## src/rtl/router_pkg.sv

```systemverilog
// Shared flit layout, type encodings, output-port indices and the XY routing helper
// for the router input port.
package router_pkg;

  localparam int COORD_W = 2;
  localparam int FLIT_W  = 20;

  localparam int TYPE_HI = 19;
  localparam int TYPE_LO = 18;
  localparam int DX_HI   = 17;
  localparam int DX_LO   = 16;
  localparam int DY_HI   = 15;
  localparam int DY_LO   = 14;

  typedef enum logic [1:0] {
    FLIT_BODY   = 2'b00,
    FLIT_HEAD   = 2'b01,
    FLIT_TAIL   = 2'b10,
    FLIT_SINGLE = 2'b11
  } flit_type_e;

  localparam int PORT_E    = 0;
  localparam int PORT_W    = 1;
  localparam int PORT_N    = 2;
  localparam int PORT_S    = 3;
  localparam int PORT_L    = 4;
  localparam int NUM_PORTS = 5;

  typedef enum logic {
    ST_IDLE   = 1'b0,
    ST_ACTIVE = 1'b1
  } rip_state_e;

  // Dimension-order routing: resolve X completely before Y.
  function automatic logic [NUM_PORTS-1:0] xy_route(
    input logic [COORD_W-1:0] dx,
    input logic [COORD_W-1:0] dy,
    input logic [COORD_W-1:0] mx,
    input logic [COORD_W-1:0] my
  );
    logic [NUM_PORTS-1:0] req;
    req = '0;
    if (dx > mx)      req[PORT_E] = 1'b1;
    else if (dx < mx) req[PORT_W] = 1'b1;
    else if (dy > my) req[PORT_N] = 1'b1;
    else if (dy < my) req[PORT_S] = 1'b1;
    else              req[PORT_L] = 1'b1;
    return req;
  endfunction

endpackage

```

## src/rtl/flit_fifo.sv

```systemverilog
// Circular flit buffer with occupancy count; front entry is visible combinationally.
// Storage is not reset; only pointers and count are.
module flit_fifo #(
  parameter int DATA_W = 20,
  parameter int DEPTH  = 4
) (
  input  logic              clk,
  input  logic              rst,
  input  logic              push_i,
  input  logic [DATA_W-1:0] wdata_i,
  input  logic              pop_i,
  output logic [DATA_W-1:0] rdata_o,
  output logic              empty_o,
  output logic              full_o
);
  localparam int PTR_W = (DEPTH > 1) ? $clog2(DEPTH) : 1;
  localparam int CNT_W = $clog2(DEPTH + 1);
  localparam logic [PTR_W-1:0] LAST_PTR = PTR_W'(DEPTH - 1);
  localparam logic [CNT_W-1:0] FULL_CNT = CNT_W'(DEPTH);

  logic [DATA_W-1:0] mem_q [DEPTH];
  logic [PTR_W-1:0]  wr_ptr_q, wr_ptr_d;
  logic [PTR_W-1:0]  rd_ptr_q, rd_ptr_d;
  logic [CNT_W-1:0]  count_q, count_d;

  always_comb begin
    wr_ptr_d = wr_ptr_q;
    rd_ptr_d = rd_ptr_q;
    count_d  = count_q;
    if (push_i) wr_ptr_d = (wr_ptr_q == LAST_PTR) ? '0 : wr_ptr_q + 1'b1;
    if (pop_i)  rd_ptr_d = (rd_ptr_q == LAST_PTR) ? '0 : rd_ptr_q + 1'b1;
    case ({push_i, pop_i})
      2'b10:   count_d = count_q + 1'b1;
      2'b01:   count_d = count_q - 1'b1;
      default: count_d = count_q;
    endcase
  end

  always_ff @(posedge clk or posedge rst) begin
    if (rst) begin
      wr_ptr_q <= '0;
      rd_ptr_q <= '0;
      count_q  <= '0;
    end else begin
      wr_ptr_q <= wr_ptr_d;
      rd_ptr_q <= rd_ptr_d;
      count_q  <= count_d;
    end
  end

  always_ff @(posedge clk) begin
    if (push_i) mem_q[wr_ptr_q] <= wdata_i;
  end

  assign rdata_o = mem_q[rd_ptr_q];
  assign empty_o = (count_q == '0);
  assign full_o  = (count_q == FULL_CNT);

endmodule

```

## src/rtl/router_input_port.sv

```systemverilog
// Credit-based router input port: buffers flits, routes each packet's head (XY), returns credits.
// Optional sticky protocol-error flag enabled by defining RIP_OVF_CHECK_EN.
module router_input_port
  import router_pkg::*;
#(
  parameter int                  DATA_W = 20,
  parameter int                  DEPTH  = 4,
  parameter logic [COORD_W-1:0]  MY_X   = 2'd0,
  parameter logic [COORD_W-1:0]  MY_Y   = 2'd0
) (
  input  logic                 clk,
  input  logic                 RST,
  input  logic [DATA_W-1:0]    datain,
  input  logic                 in_valid,
  output logic                 co,
  output logic [DATA_W-1:0]    flit_out,
  output logic                 flit_valid,
  input  logic                 flit_ready,
  output logic [NUM_PORTS-1:0] out_req,
  output logic                 ovf_err
);
  rip_state_e           state_q, state_d;
  logic [NUM_PORTS-1:0] out_req_q, out_req_d;
  logic                 co_q;
  logic                 push, pop, empty, full;
  logic [DATA_W-1:0]    front;
  flit_type_e           front_type;
  logic                 front_is_head, front_is_last;

  assign push = in_valid & ~full;

  flit_fifo #(.DATA_W(DATA_W), .DEPTH(DEPTH)) u_fifo (
    .clk     (clk),
    .rst     (RST),
    .push_i  (push),
    .wdata_i (datain),
    .pop_i   (pop),
    .rdata_o (front),
    .empty_o (empty),
    .full_o  (full)
  );

  assign front_type    = flit_type_e'(front[TYPE_HI:TYPE_LO]);
  assign front_is_head = (front_type == FLIT_HEAD) || (front_type == FLIT_SINGLE);
  assign front_is_last = (front_type == FLIT_TAIL) || (front_type == FLIT_SINGLE);

  // Headless flits in IDLE are popped too, so their credit still goes back to the sender.
  always_comb begin
    state_d   = state_q;
    out_req_d = out_req_q;
    pop       = 1'b0;
    case (state_q)
      ST_IDLE: begin
        if (!empty) begin
          if (front_is_head) begin
            out_req_d = xy_route(front[DX_HI:DX_LO], front[DY_HI:DY_LO], MY_X, MY_Y);
            state_d   = ST_ACTIVE;
          end else begin
            pop = 1'b1;
          end
        end
      end
      ST_ACTIVE: begin
        if (!empty && flit_ready) begin
          pop = 1'b1;
          if (front_is_last) begin
            out_req_d = '0;
            state_d   = ST_IDLE;
          end
        end
      end
      default: state_d = ST_IDLE;
    endcase
  end

  always_ff @(posedge clk or posedge RST) begin
    if (RST) begin
      state_q   <= ST_IDLE;
      out_req_q <= '0;
      co_q      <= 1'b0;
    end else begin
      state_q   <= state_d;
      out_req_q <= out_req_d;
      co_q      <= pop;
    end
  end

`ifdef RIP_OVF_CHECK_EN
  logic err_q;
  logic headless_discard;

  assign headless_discard = (state_q == ST_IDLE) && !empty && !front_is_head;

  always_ff @(posedge clk or posedge RST) begin
    if (RST) err_q <= 1'b0;
    else     err_q <= err_q | (in_valid & full) | headless_discard;
  end

  assign ovf_err = err_q;
`else
  assign ovf_err = 1'b0;
`endif

  assign co         = co_q;
  assign flit_out   = front;
  assign flit_valid = (state_q == ST_ACTIVE) && !empty;
  assign out_req    = out_req_q;

endmodule
```

## config.mk

```make
export PLATFORM = ihp-sg13g2
export DESIGN_NAME = router_input_port
export DESIGN_NICKNAME = d
export VERILOG_FILES = /design/src/rtl/router_pkg.sv /design/src/rtl/flit_fifo.sv /design/src/rtl/router_input_port.sv
export SDC_FILE = /design/constraint.sdc
export NUM_CORES = 1
export LEC_CHECK = 0
export BUFFER_PORTS_ARGS = -buffer_cell sg13g2_buf_1
export CAP_MARGIN = 20
export CORE_UTILIZATION = 52
export CTS_CLUSTER_DIAMETER = 100
export DETAILED_ROUTE_END_ITERATION = 8
export HOLD_SLACK_MARGIN = 0.06
export MAX_ROUTING_LAYER = Metal4
export PLACE_DENSITY = 0.75
export SLEW_MARGIN = 20
export SYNTH_ARGS = -nofsm -noshare
export SYNTH_HDL_FRONTEND = slang
export SYNTH_SLANG_ARGS = --single-unit
```

## constraint.sdc

```tcl
create_clock -name clk -period 1.35 [get_ports clk]
set_clock_uncertainty 0.2 [all_clocks]
set_input_delay 0.135 -clock clk [delete_from_list [all_inputs] [get_ports clk]]
set_output_delay 0.135 -clock clk [all_outputs]
set_load 0.03 [all_outputs]
```

* After elaboration in Yosys (flattened, before gate mapping)
Memory sizes are Yosys's and may differ from the RTL's.
Index checks and enable logic that the tools add are counted.
W data, S select, Z words.
** Word-level totals
- Flip-flop bits (word level) :: 14
- RAM bits :: 80
- Input port bits :: 24
- Output and inout port bits :: 28
- Word-level logic and storage cells :: 60
- Memories kept :: 1
** Memories
- u_fifo.mem_q :: words 4, bits a word 20, rd ports 1, clocked after memory_dff 0, wr ports 1, line flit_fifo.sv:21 : logic [DATA_W-1:0] mem_q [DEPTH];
** Operators by class
- Add/sub/neg operators :: 4
- Order comparisons :: 2
- Equal/unequal tests :: 12
- Multiplexer cells :: 24
- Bitwise logic cells :: 3
- Reduce and logical (&&, ||, !) cells :: 8
** Operators by type and width (count)
- $mux W5 :: 4
- $mux W1 :: 14
- $eq A2 B2 Y1 const B :: 5
- $pmux W5 S2 :: 1
- $pmux W3 S2 :: 1
- $add A2 B1 Y2 const B :: 2
- $eq A2 B1 Y1 const B :: 2
- $gt A2 B1 Y1 const B :: 2
- $mux W2 :: 2
- $ne A2 B1 Y1 const B :: 2
- $ne A2 B2 Y1 const B :: 2
- $pmux W1 S2 :: 2
- $reduce_and A4 Y1 :: 1
- $add A3 B1 Y3 const B :: 1
- $eq A3 B3 Y1 const B :: 1
- $logic_not A3 Y1 :: 1
- $sub A3 B1 Y3 const B :: 1
- $logic_and A1 B1 Y1 :: 2
- $logic_or A1 B1 Y1 :: 2
- $not A1 Y1 :: 2
- $reduce_bool A2 Y1 :: 1
- $and A1 B1 Y1 :: 1
- $logic_not A1 Y1 :: 1

* Longest topological paths before layout
Gate-level depths: netlist of the first run.
An unclocked memory read counts as a cell.
- Depth in word-level cells :: 8
- Depth in mapped cells :: 7
- Depth with buffers taken out :: 5

* Cells and area by module
Synthesis of the first run repeated with hierarchy kept, for this count alone.
** Second synthesis, totals
- Cells, all modules :: 257
- Area, all modules :: 7493.4 µm²
** By module, submodules not included
- flit_fifo :: instances 1, cells an instance 227, area each 7009.0 µm², seq. area each 4262.0 µm²
- router_input_port :: instances 1, cells an instance 30, area each 484.4 µm², seq. area each 244.9 µm²

* Worst setup path before layout of the first run
No wires, ideal clock.
- Path kind :: register -> register
- Start point :: register u_fifo.rd_ptr_q[0]
- End point :: register out_req_q[4], in the netlist out_req[4]
- Library setup time :: 119 ps
- Data arrival time :: 1104 ps
- Setup slack :: -73 ps
- Cell stages (with the launch flop) :: 7
- Clock period less this slack :: 1423 ps
- Cell sequence :: dfrbpq_1 > buf_8 > buf_2 > mux4_1 > nor2_1 > and2_1 > mux2_1
** On the way
- Longest elaborated chain between the ends :: 7
** Ends and longest elaborated chain
- start, declared :: line flit_fifo.sv:23 : logic [PTR_W-1:0] rd_ptr_q, rd_ptr_d;
- start signal, assigned :: line flit_fifo.sv:46 : rd_ptr_q <= rd_ptr_d;
- $mem_v2 Z4 W20
- named net flit_out[15] :: line router_input_port.sv:16 : output logic [DATA_W-1:0] flit_out,
- $gt A2 B1 Y1 :: line router_pkg.sv:45 : else if (dy > my) req[PORT_N] = 1'b1;
- $mux W1 :: line router_pkg.sv:45
- $mux W1 :: line router_pkg.sv:43 : if (dx > mx) req[PORT_E] = 1'b1;
- $mux W5 :: line router_input_port.sv:55 : if (front_is_head) begin
- $mux W5 :: line router_input_port.sv:54 : if (!empty) begin
- $pmux W5 S2 :: line router_input_port.sv:52 : case (state_q)
- end signal, assigned :: line router_input_port.sv:83 : out_req_q <= out_req_d;
- end, declared :: line router_input_port.sv:23 : logic [NUM_PORTS-1:0] out_req_q, out_req_d;
The timed path passes the listed nets, and every way through them passes these cells. The select of a mux whose other input is x is not followed.
A chain may end at the register's enable or synchronous reset.

* Worst setup path in the final report of the first run
- Start point :: register u_fifo.rd_ptr_q[0]
- End point :: output flit_out[10]
** On the way
- Longest elaborated chain between the ends :: 1
** Ends and longest elaborated chain (line)
- $mem_v2 Z4 W20
- end, declared :: router_input_port.sv:16
Every way passes these cells.

==> results of run 1 <==
## cell type report
class                   instances  area, um^2
clock buffers                  17         392
clock inverters                 4        21.8
tie cells                      83         602
flip-flops and latches         92        4510
repair buffers                121        1650
inverters                       2        10.9
multi-input cells             159        2880
fillers                       572        4000
## logic make-up after synthesis
| kind of cell | count (synthesis) | synth area share |
|---|---|---|
| mux | 108 | 0.310 |
| other cells | 2 | 0.00192 |
| xor+xnor | 6 | 0.0115 |
| buf+inv | 20 | 0.0233 |
| flops | 92 | 0.597 |
| simple gates | 33 | 0.0389 |
| compound gates | 12 | 0.0175 |
## sequential cells by signal (all words and copies together) (netlist names)
name / count
u_fifo.mem_q: 80
out_req: 3
u_fifo.count_q: 3
u_fifo.rd_ptr_q: 2
u_fifo.wr_ptr_q: 2
co: 1
state_q: 1
## critical path, stage by stage, from the launching register on
cell and delay, ns:
dfrbpq_2 0.22, buf_8 0.09, buf_16 0.07, buf_16 0.07, mux4_1 0.23, buf_8 0.09
## how the worst max path moves through the flow
stage,start,endpoint,slack [ns],cells past startpoint
floorplan,u_fifo.rd_ptr_q[0]$_DFFE_PP0P_,u_fifo.rd_ptr_q[1]$_DFFE_PP0P_,-0.03,6
global placement,u_fifo.count_q[1]$_DFFE_PP0P_,u_fifo.mem_q[1][17]$_DFFE_PP_,-0.03,6
detailed placement,u_fifo.count_q[1]$_DFFE_PP0P_,u_fifo.mem_q[1][15]$_DFFE_PP_,-0.08,6
CTS,u_fifo.rd_ptr_q[0]$_DFFE_PP0P_,flit_out[10],-0.12,5
global route,u_fifo.rd_ptr_q[0]$_DFFE_PP0P_,flit_out[10],-0.18,5
finish,u_fifo.rd_ptr_q[0]$_DFFE_PP0P_,flit_out[10],-0.1,5
## cells in the mapped netlist (3+ instances only)
library cell   n
xnor2_1        4
nand2_1        3
mux4_1        19
a22oi_1        3
nand3b_1       3
nor2_1        10
and2_1         3
buf_1         10
nor2b_1        7
mux2_1        89
o21ai_1        3
dfrbpq_1      92
buf_2          6
## power groups by stage
stage	Sequential (uW)	Combinational, uW	Clock [uW]
2_1_floorplan	5970	3180	0
3_3_place_gp	6080	4080	0
3_5_place_dp	6110	4140	0
4_1_cts	6080	5060	1590
5_1_grt	6200	5440	1710
6_report	6090	5100	1560
## metrics by stage
stage / power, uW / area (um^2) / setup TNS [ns] / hold WS (ns)
2_1_floorplan: 9140 / 8140 / -0.0457 / 0.0642
3_3_place_gp: 10200 / 8700 / -0.282 / 0.0968
3_5_place_dp: 10200 / 8700 / -0.947 / 0.101
4_1_cts: 12700 / 9950 / -1.67 / 0.110
5_1_grt: 13300 / 10100 / -3.51 / 0.131
6_report: 12700 / 10100 / -1.10 / 0.117
## what timing repair did
item / CTS / global route
endpoints found under the setup margin: 53 / 85
hold buffers: 23 / 0
pin swaps: 5 / 9
endpoints found under the hold margin: 94 / 0
resized for setup: 63 / 12
setup buffers: 7 / 10
## per-layer routing
metal,track usage,vias to the layer above,wire length [um]
Metal1,-,1420,-
Metal2,0.175,1121,6640
Metal3,0.111,18,5100
Metal4,0,0,58
Metal5,-,-,0
==> flow_summary.yaml, run 1 <==
outcome:
  status: "finished with violations"
  violations: "max-fanout violations, negative setup slack"
placed_design:
  placedCellCount: 417
  numPortBuffers: 48
  place.gp.congestion: 0.595
  dp_hpwl_um: 8530
  preCtsSetupSlack_ns: -0.0811
synth:
  ys_seq_area_frac: 0.597
  synth_top_area_cell: "dfrbpq_1"
  netlist_area_um2: 7550
  synth-seq-cells: 92
  synth_top_area_share: 0.597
  synth_ff_type: "dfrbpq_1"
  synth_area_leaders: "dfrbpq_1 (60%), mux2_1 (21%), mux4_1 (9.6%), buf_1 (0.96%), nor2_1 (0.96%)"
  synth_cell_type_count: 29
  syn_inst: 273
  ys_warn_count: 1
  syn_avg_cell_area_um2: 27.7
hold_path:
  worst_hold_path_type: "reg -> reg"
  holdPathEnd: "out_req[4]$_DFFE_PP0P_"
  hold_path_depth: 1
  min_from: "out_req[4]$_DFFE_PP0P_"
floorplanning:
  chipWidth_um: 155
  design.die.area_um2: 24200
  die_y_um: 155
  core_um2: 14100
  io_pins: 52
  start_util: 0.537
  rows: 31
  tapCellCount: 0
detailed_routing:
  via_per_inst: 5.35
  num_vias: 2559
  post_drt_wl_per_cell_um: 24.7
  drt_iter0_markers: 84
  wl_um: 11800
  drc: 0
  ant_nets: 0
  firstDrtPassIters: 4
finish:
  fin_util: 0.716
  area_growth_pct: 33.3
  final_cell_mix: "mux2_1 (89), dfrbpq_1 (89), tiehi (80), buf_1 (49), buf_8 (25)"
  n_antenna_cell: 0
  fin_cells: 478
  layout.nets: 500
  drive_gt1_frac: 0.163
timing:
  report.final.slew_viol_count: 0
  slew_headroom: 0.909
  clock.fmax_ghz: 0.691
  post-route-min-period_ns: 1.45
  timing.final.crit_share: 1.07
  rsz0062_at_grt: "yes"
  setup_ws_ns: -0.0963
  setup_violations: 25
  drv_fanout: 1
  hold_violations: 0
  tightest_slew_ns: 0.228
pwr:
  p_int_uw: 9580
  p_comb_frac: 0.400
  swShare: 0.248
  powerDensity_nw_per_um2: 1270
  switchingPower_uw: 3160
  leakagePower_uw: 0.337
  vdd_drop_max_mv: 22.5
  p_seq_frac: 0.478
  clockPowerShare: 0.122
clock_network:
  h-tree-depth: 4
  path_clk_slew_ns: 0.03
  cts_buffers: 17
  clock-sinks: 92
  clkLatencyLatePin_ns: 0.33
  cts_tree: "done"
  clock-root-buffer: "buf_4"
  cts_buffer_depth: 2
global_routing:
  grt-ovfl-total: 0
  grt_pass1_vias: 2903
  grtUsageTotal: 0.0965
  grt_pass1_wl_um: 18700
  antenna_found_initial: 0
  grt_max_degree: 17
worst_setup_path:
  required_ns: 1.01
  cp_max_fo: 4
  endpoint_kind: "primary output"
  reg2reg_slack_ns: -0.05
  r2r_start: "u_fifo.rd_ptr_q[0]$_DFFE_PP0P_"
  path_class: "reg -> out"
  r2r_cells: 8
  arrival_ns: 1.11
  r2r_end: "u_fifo.count_q[1]$_DFFE_PP0P_"
  start_kind: "flop"
flow_run:
  cap_violations: 0
(Power assumes the default switching activity.)
==> run 2, diff against run 1 <==
- ABC_AREA: unset -> 1
- PLACE_DENSITY: 0.75 -> 0.74
==> run 2 against run 1 <==
  * Flip-flop and latch count did not move
  * Clock power barely moved
  * Final area rose by 4.6%
  * Setup slack improved by 0.00075 ns
  * Worst hold slack got worse by 0.026 ns
  * Non-clock buffer count rose by 27
  * Final cell count rose by 47%
  * Die area rose by 3.1%
  * Critical path type unchanged
  * Sequential share of layout area fell by 2.0 points
  * Count of clock-buffer cells in the layout did not move
  * The flow still finishes with violations (max-fanout violations, negative setup slack)
  * Sequential power fell by 2%
==> flow_summary.yaml, run 2 <==
outcome:
  status: "finished with violations"
  violations: "max-fanout violations, negative setup slack"
detailed_routing:
  wl_metal4_um: 756
  ant_nets: 0
  via_per_inst: 5.43
  firstDrtPassIters: 4
  drt_iter0_markers: 229
  num_vias: 3814
  post_drt_wl_per_cell_um: 21.0
  wl_um: 14800
  metal2_length_um: 8190
  dr_wl_metal3_um: 5830
  drc: 0
finish:
  fin_util: 0.711
  fill_cells: 664
  largest_reg_flops: 80
  layout.nets: 724
  final_cell_mix: "nand2_1 (101), dfrbpq_1 (89), o21ai_1 (87), tiehi (80), buf_1 (63)"
  fin_cells: 702
  n_antenna_cell: 0
  fin_area_um2: 10500
  final_common_cell: "nand2_1"
  area_growth_pct: 34.1
  drive_gt1_frac: 0.192
  top_register: "u_fifo.mem_q"
floorplanning:
  rows: 32
  design.die.area_um2: 24900
  tapCellCount: 0
  chipWidth_um: 158
  start_util: 0.530
  io_pins: 52
  core_um2: 14800
  die_y_um: 158
timing:
  timing.final.crit_share: 1.07
  hold_violations: 0
  setup_ws_ns: -0.0956
  rsz0062_at_grt: "yes"
  drv_fanout: 1
  clock.fmax_ghz: 0.692
  tightest_slew_ns: 0.194
  tns_ns: -1.37
  post-route-min-period_ns: 1.45
  slew_headroom: 0.922
  whs_ns: 0.0908
  setup_violations: 22
  report.final.slew_viol_count: 0
pwr:
  p_seq_frac: 0.480
  powerDensity_nw_per_um2: 1180
  vdd_drop_max_mv: 15.2
  switchingPower_uw: 3830
  clockPowerShare: 0.125
  p_comb_frac: 0.395
  p_int_uw: 8580
  leakagePower_uw: 0.349
  swShare: 0.308
global_routing:
  grt-ovfl-total: 0
  antenna_found_initial: 0
  grt_util_metal4: 0.00478
  grt.busiest_layer: "Metal2"
  grtUsageTotal: 0.111
  use_metal2: 0.205
  grtUsagemetal3: 0.119
  grt_max_degree: 17
  grt_pass1_wl_um: 23100
  grt_pass1_vias: 3815
clock_network:
  cts_tree: "done"
  clock-sinks: 92
  path_clk_slew_ns: 0.04
  clock-root-buffer: "buf_4"
  cts_buffers: 17
  h-tree-depth: 4
  clkLatencyLatePin_ns: 0.34
  cts_buffer_depth: 2
synth:
  synthSimpleGateAreaFrac: 0.170
  syn_inst: 488
  netlist_top_cells_count: "nand2_1 (135), dfrbpq_1 (92), o21ai_1 (87)"
  synth_top_area_share: 0.574
  synth_compound_area_frac: 0.162
  synth-seq-cells: 92
  synth.most_common_cell: "nand2_1"
  synth_cell_type_count: 27
  synth_area_leaders: "dfrbpq_1 (57%), nand2_1 (12%), o21ai_1 (10%), a21oi_1 (3.9%), inv_1 (2.8%)"
  synth_ff_type: "dfrbpq_1"
  synth_top_area_cell: "dfrbpq_1"
  synth_xor_area_frac: 0.0111
  netlist_area_um2: 7850
  synth_comb_area_leader: "simple AND/OR/NAND/NOR gates"
  synthMuxAreaShare: 0
  syn_avg_cell_area_um2: 16.1
  ys_warn_count: 1
  ys_seq_area_frac: 0.574
worst_setup_path:
  endpoint_kind: "primary output"
  start_kind: "flop"
  r2r_start: "u_fifo.rd_ptr_q[0]$_DFFE_PP0P_"
  crit_top_cell: "buf_4"
  cp_max_fo: 8
  cp_cell_sequence: "buf_4 -> buf_4 -> a21oi_1 -> a22oi_1 -> buf_2"
  r2r_end: "out_req[0]$_DFFE_PP0P_"
  critical_path.startpoint: "u_fifo.rd_ptr_q[0]$_DFFE_PP0P_"
  cp-endpoint: "flit_out[13]"
  required_ns: 1.01
  path_class: "reg -> out"
  arrival_ns: 1.11
  cpMaxStageDelayCell: "dfrbpq_2"
  slowest_delay_ns: 0.22
  reg2reg_slack_ns: -0.03
  r2r_cells: 10
flow_run:
  cap_violations: 0
placed_design:
  place.gp.congestion: 0.585
  dp_hpwl_um: 10300
  dpl_cell_area_um2: 8840
  numPortBuffers: 48
  placedCellCount: 630
hold_path:
  worst_hold_path_type: "reg -> reg"
-- run 2: power groups by stage --
stage          clock (uW)  sequential [uW]  combinational, uW
2_1_floorplan           0             5800               2670
3_3_place_gp            0             5880               3440
3_5_place_dp            0             5910               3540
4_1_cts              1580             5900               4380
5_1_grt              1690             6040               5340
6_report             1560             5950               4900
-- run 2: worst min-delay path by stage --
stage                     cells past startpoint                            end                           from  slack (ns)
after CTS                                     2  u_fifo.mem_q[0][14]$_DFFE_PP_  u_fifo.mem_q[0][14]$_DFFE_PP_        0.09
after global routing                          2  u_fifo.mem_q[0][17]$_DFFE_PP_  u_fifo.mem_q[0][17]$_DFFE_PP_        0.11
after detailed placement                      2  u_fifo.mem_q[0][14]$_DFFE_PP_  u_fifo.mem_q[0][14]$_DFFE_PP_        0.08
after floorplan                               2  u_fifo.mem_q[0][16]$_DFFE_PP_  u_fifo.mem_q[0][16]$_DFFE_PP_        0.07
after global placement                        2   u_fifo.mem_q[2][9]$_DFFE_PP_   u_fifo.mem_q[2][9]$_DFFE_PP_        0.08
final                                         2   u_fifo.mem_q[1][1]$_DFFE_PP_   u_fifo.mem_q[1][1]$_DFFE_PP_        0.09
-- run 2: worst max-delay path, delay by kind of cell (launching register included) --
family,cells,cell delay (ns)
buf+inv,3,0.38
flops,1,0.22
compound gates,2,0.17
-- run 2: cell type report --
cell class                      instances  area (um^2)  share of cell area
Multi-Input combinational cell        316         2850               0.271
Tie cell                               83          602              0.0572
Sequential cell                        92         4510               0.429
Clock buffer                           17          392              0.0372
Clock inverter                          4         21.8             0.00207
Timing Repair Buffer                  148         1880               0.178
Inverter                               42          270              0.0257
-- run 2: logic make-up after synthesis --
group,after synthesis
AOI/OAI and AO/OA,137
xor gates and xnor gates,6
buffers and inverters,78
DFF,92
other,2
and+or+nand+nor,173
-- run 2: per-stage QoR --
| step | power (uW) | worst slack, ns |
|---|---|---|
| 2_1_floorplan | 8460 | 0.0581 |
| 3_5_place_dp | 9450 | 0.00549 |
| 3_3_place_gp | 9320 | 0.0471 |
| 5_1_grt | 13100 | -0.180 |
| 6_report | 12400 | -0.0956 |
| 4_1_cts | 11900 | -0.111 |
-- run 2: metal layers --
| metal | vias up | part of all wire |
|---|---|---|
| Metal1 | 2011 | - |
| Metal2 | 1701 | 0.55 |
| Metal3 | 102 | 0.39 |
| Metal4 | 0 | 0.051 |
| Metal5 | - | 0 |
-- run 2: timing repair --
| action | in CTS | in global routing |
|---|---|---|
| pin swaps | 15 | 15 |
| endpoints found under the hold margin | 96 | 0 |
| hold buffers | 23 | 0 |
| setup buffers | 8 | 22 |
| endpoints found under the setup margin | 24 | 92 |
| resized for setup | 84 | 49 |
==> run 3, diff against run 2 <==
- GPL_TIMING_DRIVEN: unset -> 0
==> run 3 against run 2 <==
  * The flow still finishes with violations (max-fanout violations, negative setup slack)
  * Via count rose by 8.7%
  * Final cell count rose by 2.8%
  * Setup slack got worse by 0.23 ns
  * Die area did not move
  * Flip-flop and latch count did not move
  * Worst hold slack barely moved
  * Count of clock-buffer cells in the layout did not move
  * First-iteration DRC count rose by 41%
  * Total power rose by 7.7%
  * Fmax fell by 14%
  * Largest power group unchanged
  * Highest routed layer unchanged
==> flow_summary.yaml, run 3 (same netlist as run 2, synthesis figures left out) <==
outcome:
  status: "finished with violations"
  violations: "max-fanout violations, negative setup slack"
worst_setup_path:
  endpoint_kind: "primary output"
  crit_buf_inv: 7
  critical_path.startpoint: "u_fifo.rd_ptr_q[0]$_DFFE_PP0P_"
  slowest_delay_ns: 0.21
  required_ns: 1.01
  cp_cell_sequence: "buf_16 -> buf_16 -> buf_16 -> buf_1 -> buf_16 -> a21oi_1 -> o21ai_1 -> nand2_1 -> inv_1 -> buf_4"
  critPathTopFamily: "buffers and inverters"
  path_class: "reg -> out"
  arrival_ns: 1.34
  cpMaxStageDelayCell: "dfrbpq_2"
  cp_max_fo: 6
  r2r_start: "u_fifo.rd_ptr_q[0]$_DFFE_PP0P_"
  start_kind: "flop"
  crit_top_cell: "buf_16"
placed_design:
  place.gp.congestion: 0.597
  numPortBuffers: 48
  dp_hpwl_um: 12400
hold_path:
  worst_hold_path_type: "reg -> reg"
  min_from: "u_fifo.mem_q[2][12]$_DFFE_PP_"
global_routing:
  grtUsageTotal: 0.144
  grt_pass1_wl_um: 28400
  grt-ovfl-total: 0
  antenna_found_initial: 0
  grt_max_degree: 17
  grt_pass1_vias: 4176
detailed_routing:
  ant_nets: 0
  drt_iter0_markers: 322
  post_drt_wl_per_cell_um: 26.5
  firstDrtPassIters: 4
  wl_um: 19100
  num_vias: 4145
  drc: 0
  via_per_inst: 5.74
timing:
  tns_ns: -6.87
  clock.fmax_ghz: 0.596
  slew_headroom: 0.905
  post-route-min-period_ns: 1.68
  report.final.slew_viol_count: 0
  drv_fanout: 1
  tightest_slew_ns: 0.239
  hold_violations: 0
  rsz0062_at_grt: "yes"
  setup_violations: 29
  setup_ws_ns: -0.329
  timing.final.crit_share: 1.24
finish:
  drive_gt1_frac: 0.201
  final_cell_mix: "nand2_1 (126), dfrbpq_1 (89), o21ai_1 (87), tiehi (80), buf_1 (56)"
  n_antenna_cell: 0
  final_common_cell: "nand2_1"
  fin_util: 0.747
  area_growth_pct: 40.8
  largest_reg_flops: 80
  fill_cells: 612
  layout.nets: 744
  top_register: "u_fifo.mem_q"
flow_run:
  cap_violations: 0
clock_network:
  cts_tree: "done"
  clock-root-buffer: "buf_4"
  cts_buffer_depth: 2
  clock-sinks: 92
  h-tree-depth: 4
  cts_buffers: 17
  clkLatencyLatePin_ns: 0.34
  path_clk_slew_ns: 0.04
pwr:
  powerDensity_nw_per_um2: 1210
  p_int_uw: 9120
  finalPower_uw: 13400
  p_comb_frac: 0.438
  swShare: 0.318
  vdd_drop_max_mv: 19.5
  switchingPower_uw: 4250
  clockPowerShare: 0.119
  p_seq_frac: 0.442
  leakagePower_uw: 0.332
floorplanning:
  tapCellCount: 0
  chipWidth_um: 158
  start_util: 0.530
  design.die.area_um2: 24900
  io_pins: 52
  rows: 32
  core_um2: 14800
  die_y_um: 158
==> run 3: cell count changes in the layout (fill, tap and decap cells not counted), sizes merged <==
cell,before,now
buf,142,162
==> run 3: path summary, 6_finish.rpt <==
path | endpoint | slack [ns] | cells after the start
worst max-delay path | flit_out[14] | -0.33 | 10
worst min-delay path | u_fifo.mem_q[2][12]$_DFFE_PP_ | 0.09 | 2
worst max register to register | out_req[4]$_DFFE_PP0P_ | -0.25 | 14
worst min register to register | u_fifo.mem_q[2][12]$_DFFE_PP_ | 0.09 | 2
max in group asynchronous | u_fifo.count_q[0]$_DFFE_PP0P_ | 0.48 | 4
min in group asynchronous | u_fifo.rd_ptr_q[1]$_DFFE_PP0P_ | 0.33 | 4
==> run 3: power groups by stage <==
stage               Combinational, uW  Sequential (uW)  Clock (uW)
CTS                              5240             5870        1600
detailed placement               3930             5870           0
floorplan                        2670             5800           0
global route                     6320             5990        1710
global placement                 3610             5840           0
finish                           5860             5910        1590
==> run 3: final cells by class <==
class / count / area [um^2] / area share
inverter: 42 / 252 / 0.0228
clock buffer: 17 / 392 / 0.0354
clock inverter: 4 / 21.8 / 0.00197
timing repair buffer: 134 / 1920 / 0.173
buffer: 34 / 555 / 0.0502
sequential: 92 / 4510 / 0.408
tie: 83 / 602 / 0.0545
multi-input combinational: 316 / 2810 / 0.254
==> run 3: what timing repair did <==
action / CTS / global route
gates resized for setup: 121 / 54
hold buffers: 23 / 0
pin swaps: 10 / 13
setup endpoints to repair: 96 / 96
setup buffers: 21 / 12
gates cloned: 0 / 0
hold endpoints to repair: 95 / 0
==> run 3: per-layer routing <==
layer | up-vias | track usage | wire length (um)
Metal1 | 2058 | - | -
Metal4 | 0 | 0.00441 | 1430
Metal2 | 1901 | 0.275 | 10200
Metal5 | - | - | 0
Metal3 | 186 | 0.150 | 7450
==> run 3: metrics by stage <==
stage	hold slack (ns)	instances	setup slack (ns)	instance area, um^2
6_report	0.0912	722	-0.329	11100
5_1_grt	0.102	722	-0.455	11100
3_5_place_dp	0.0816	648	-1.00	9010
2_1_floorplan	0.0657	569	0.0581	8440
3_3_place_gp	0.0745	617	-0.207	8790
4_1_cts	0.0930	712	-0.331	10700
==> run 3: worst reg2reg max path: cells and delay by family (launching register included) <==
| kind | cells | stage delay, ns |
|---|---|---|
| buf+inv | 7 | 0.56 |
| simple gates | 5 | 0.32 |
| flops | 1 | 0.21 |
| compound gates | 2 | 0.21 |
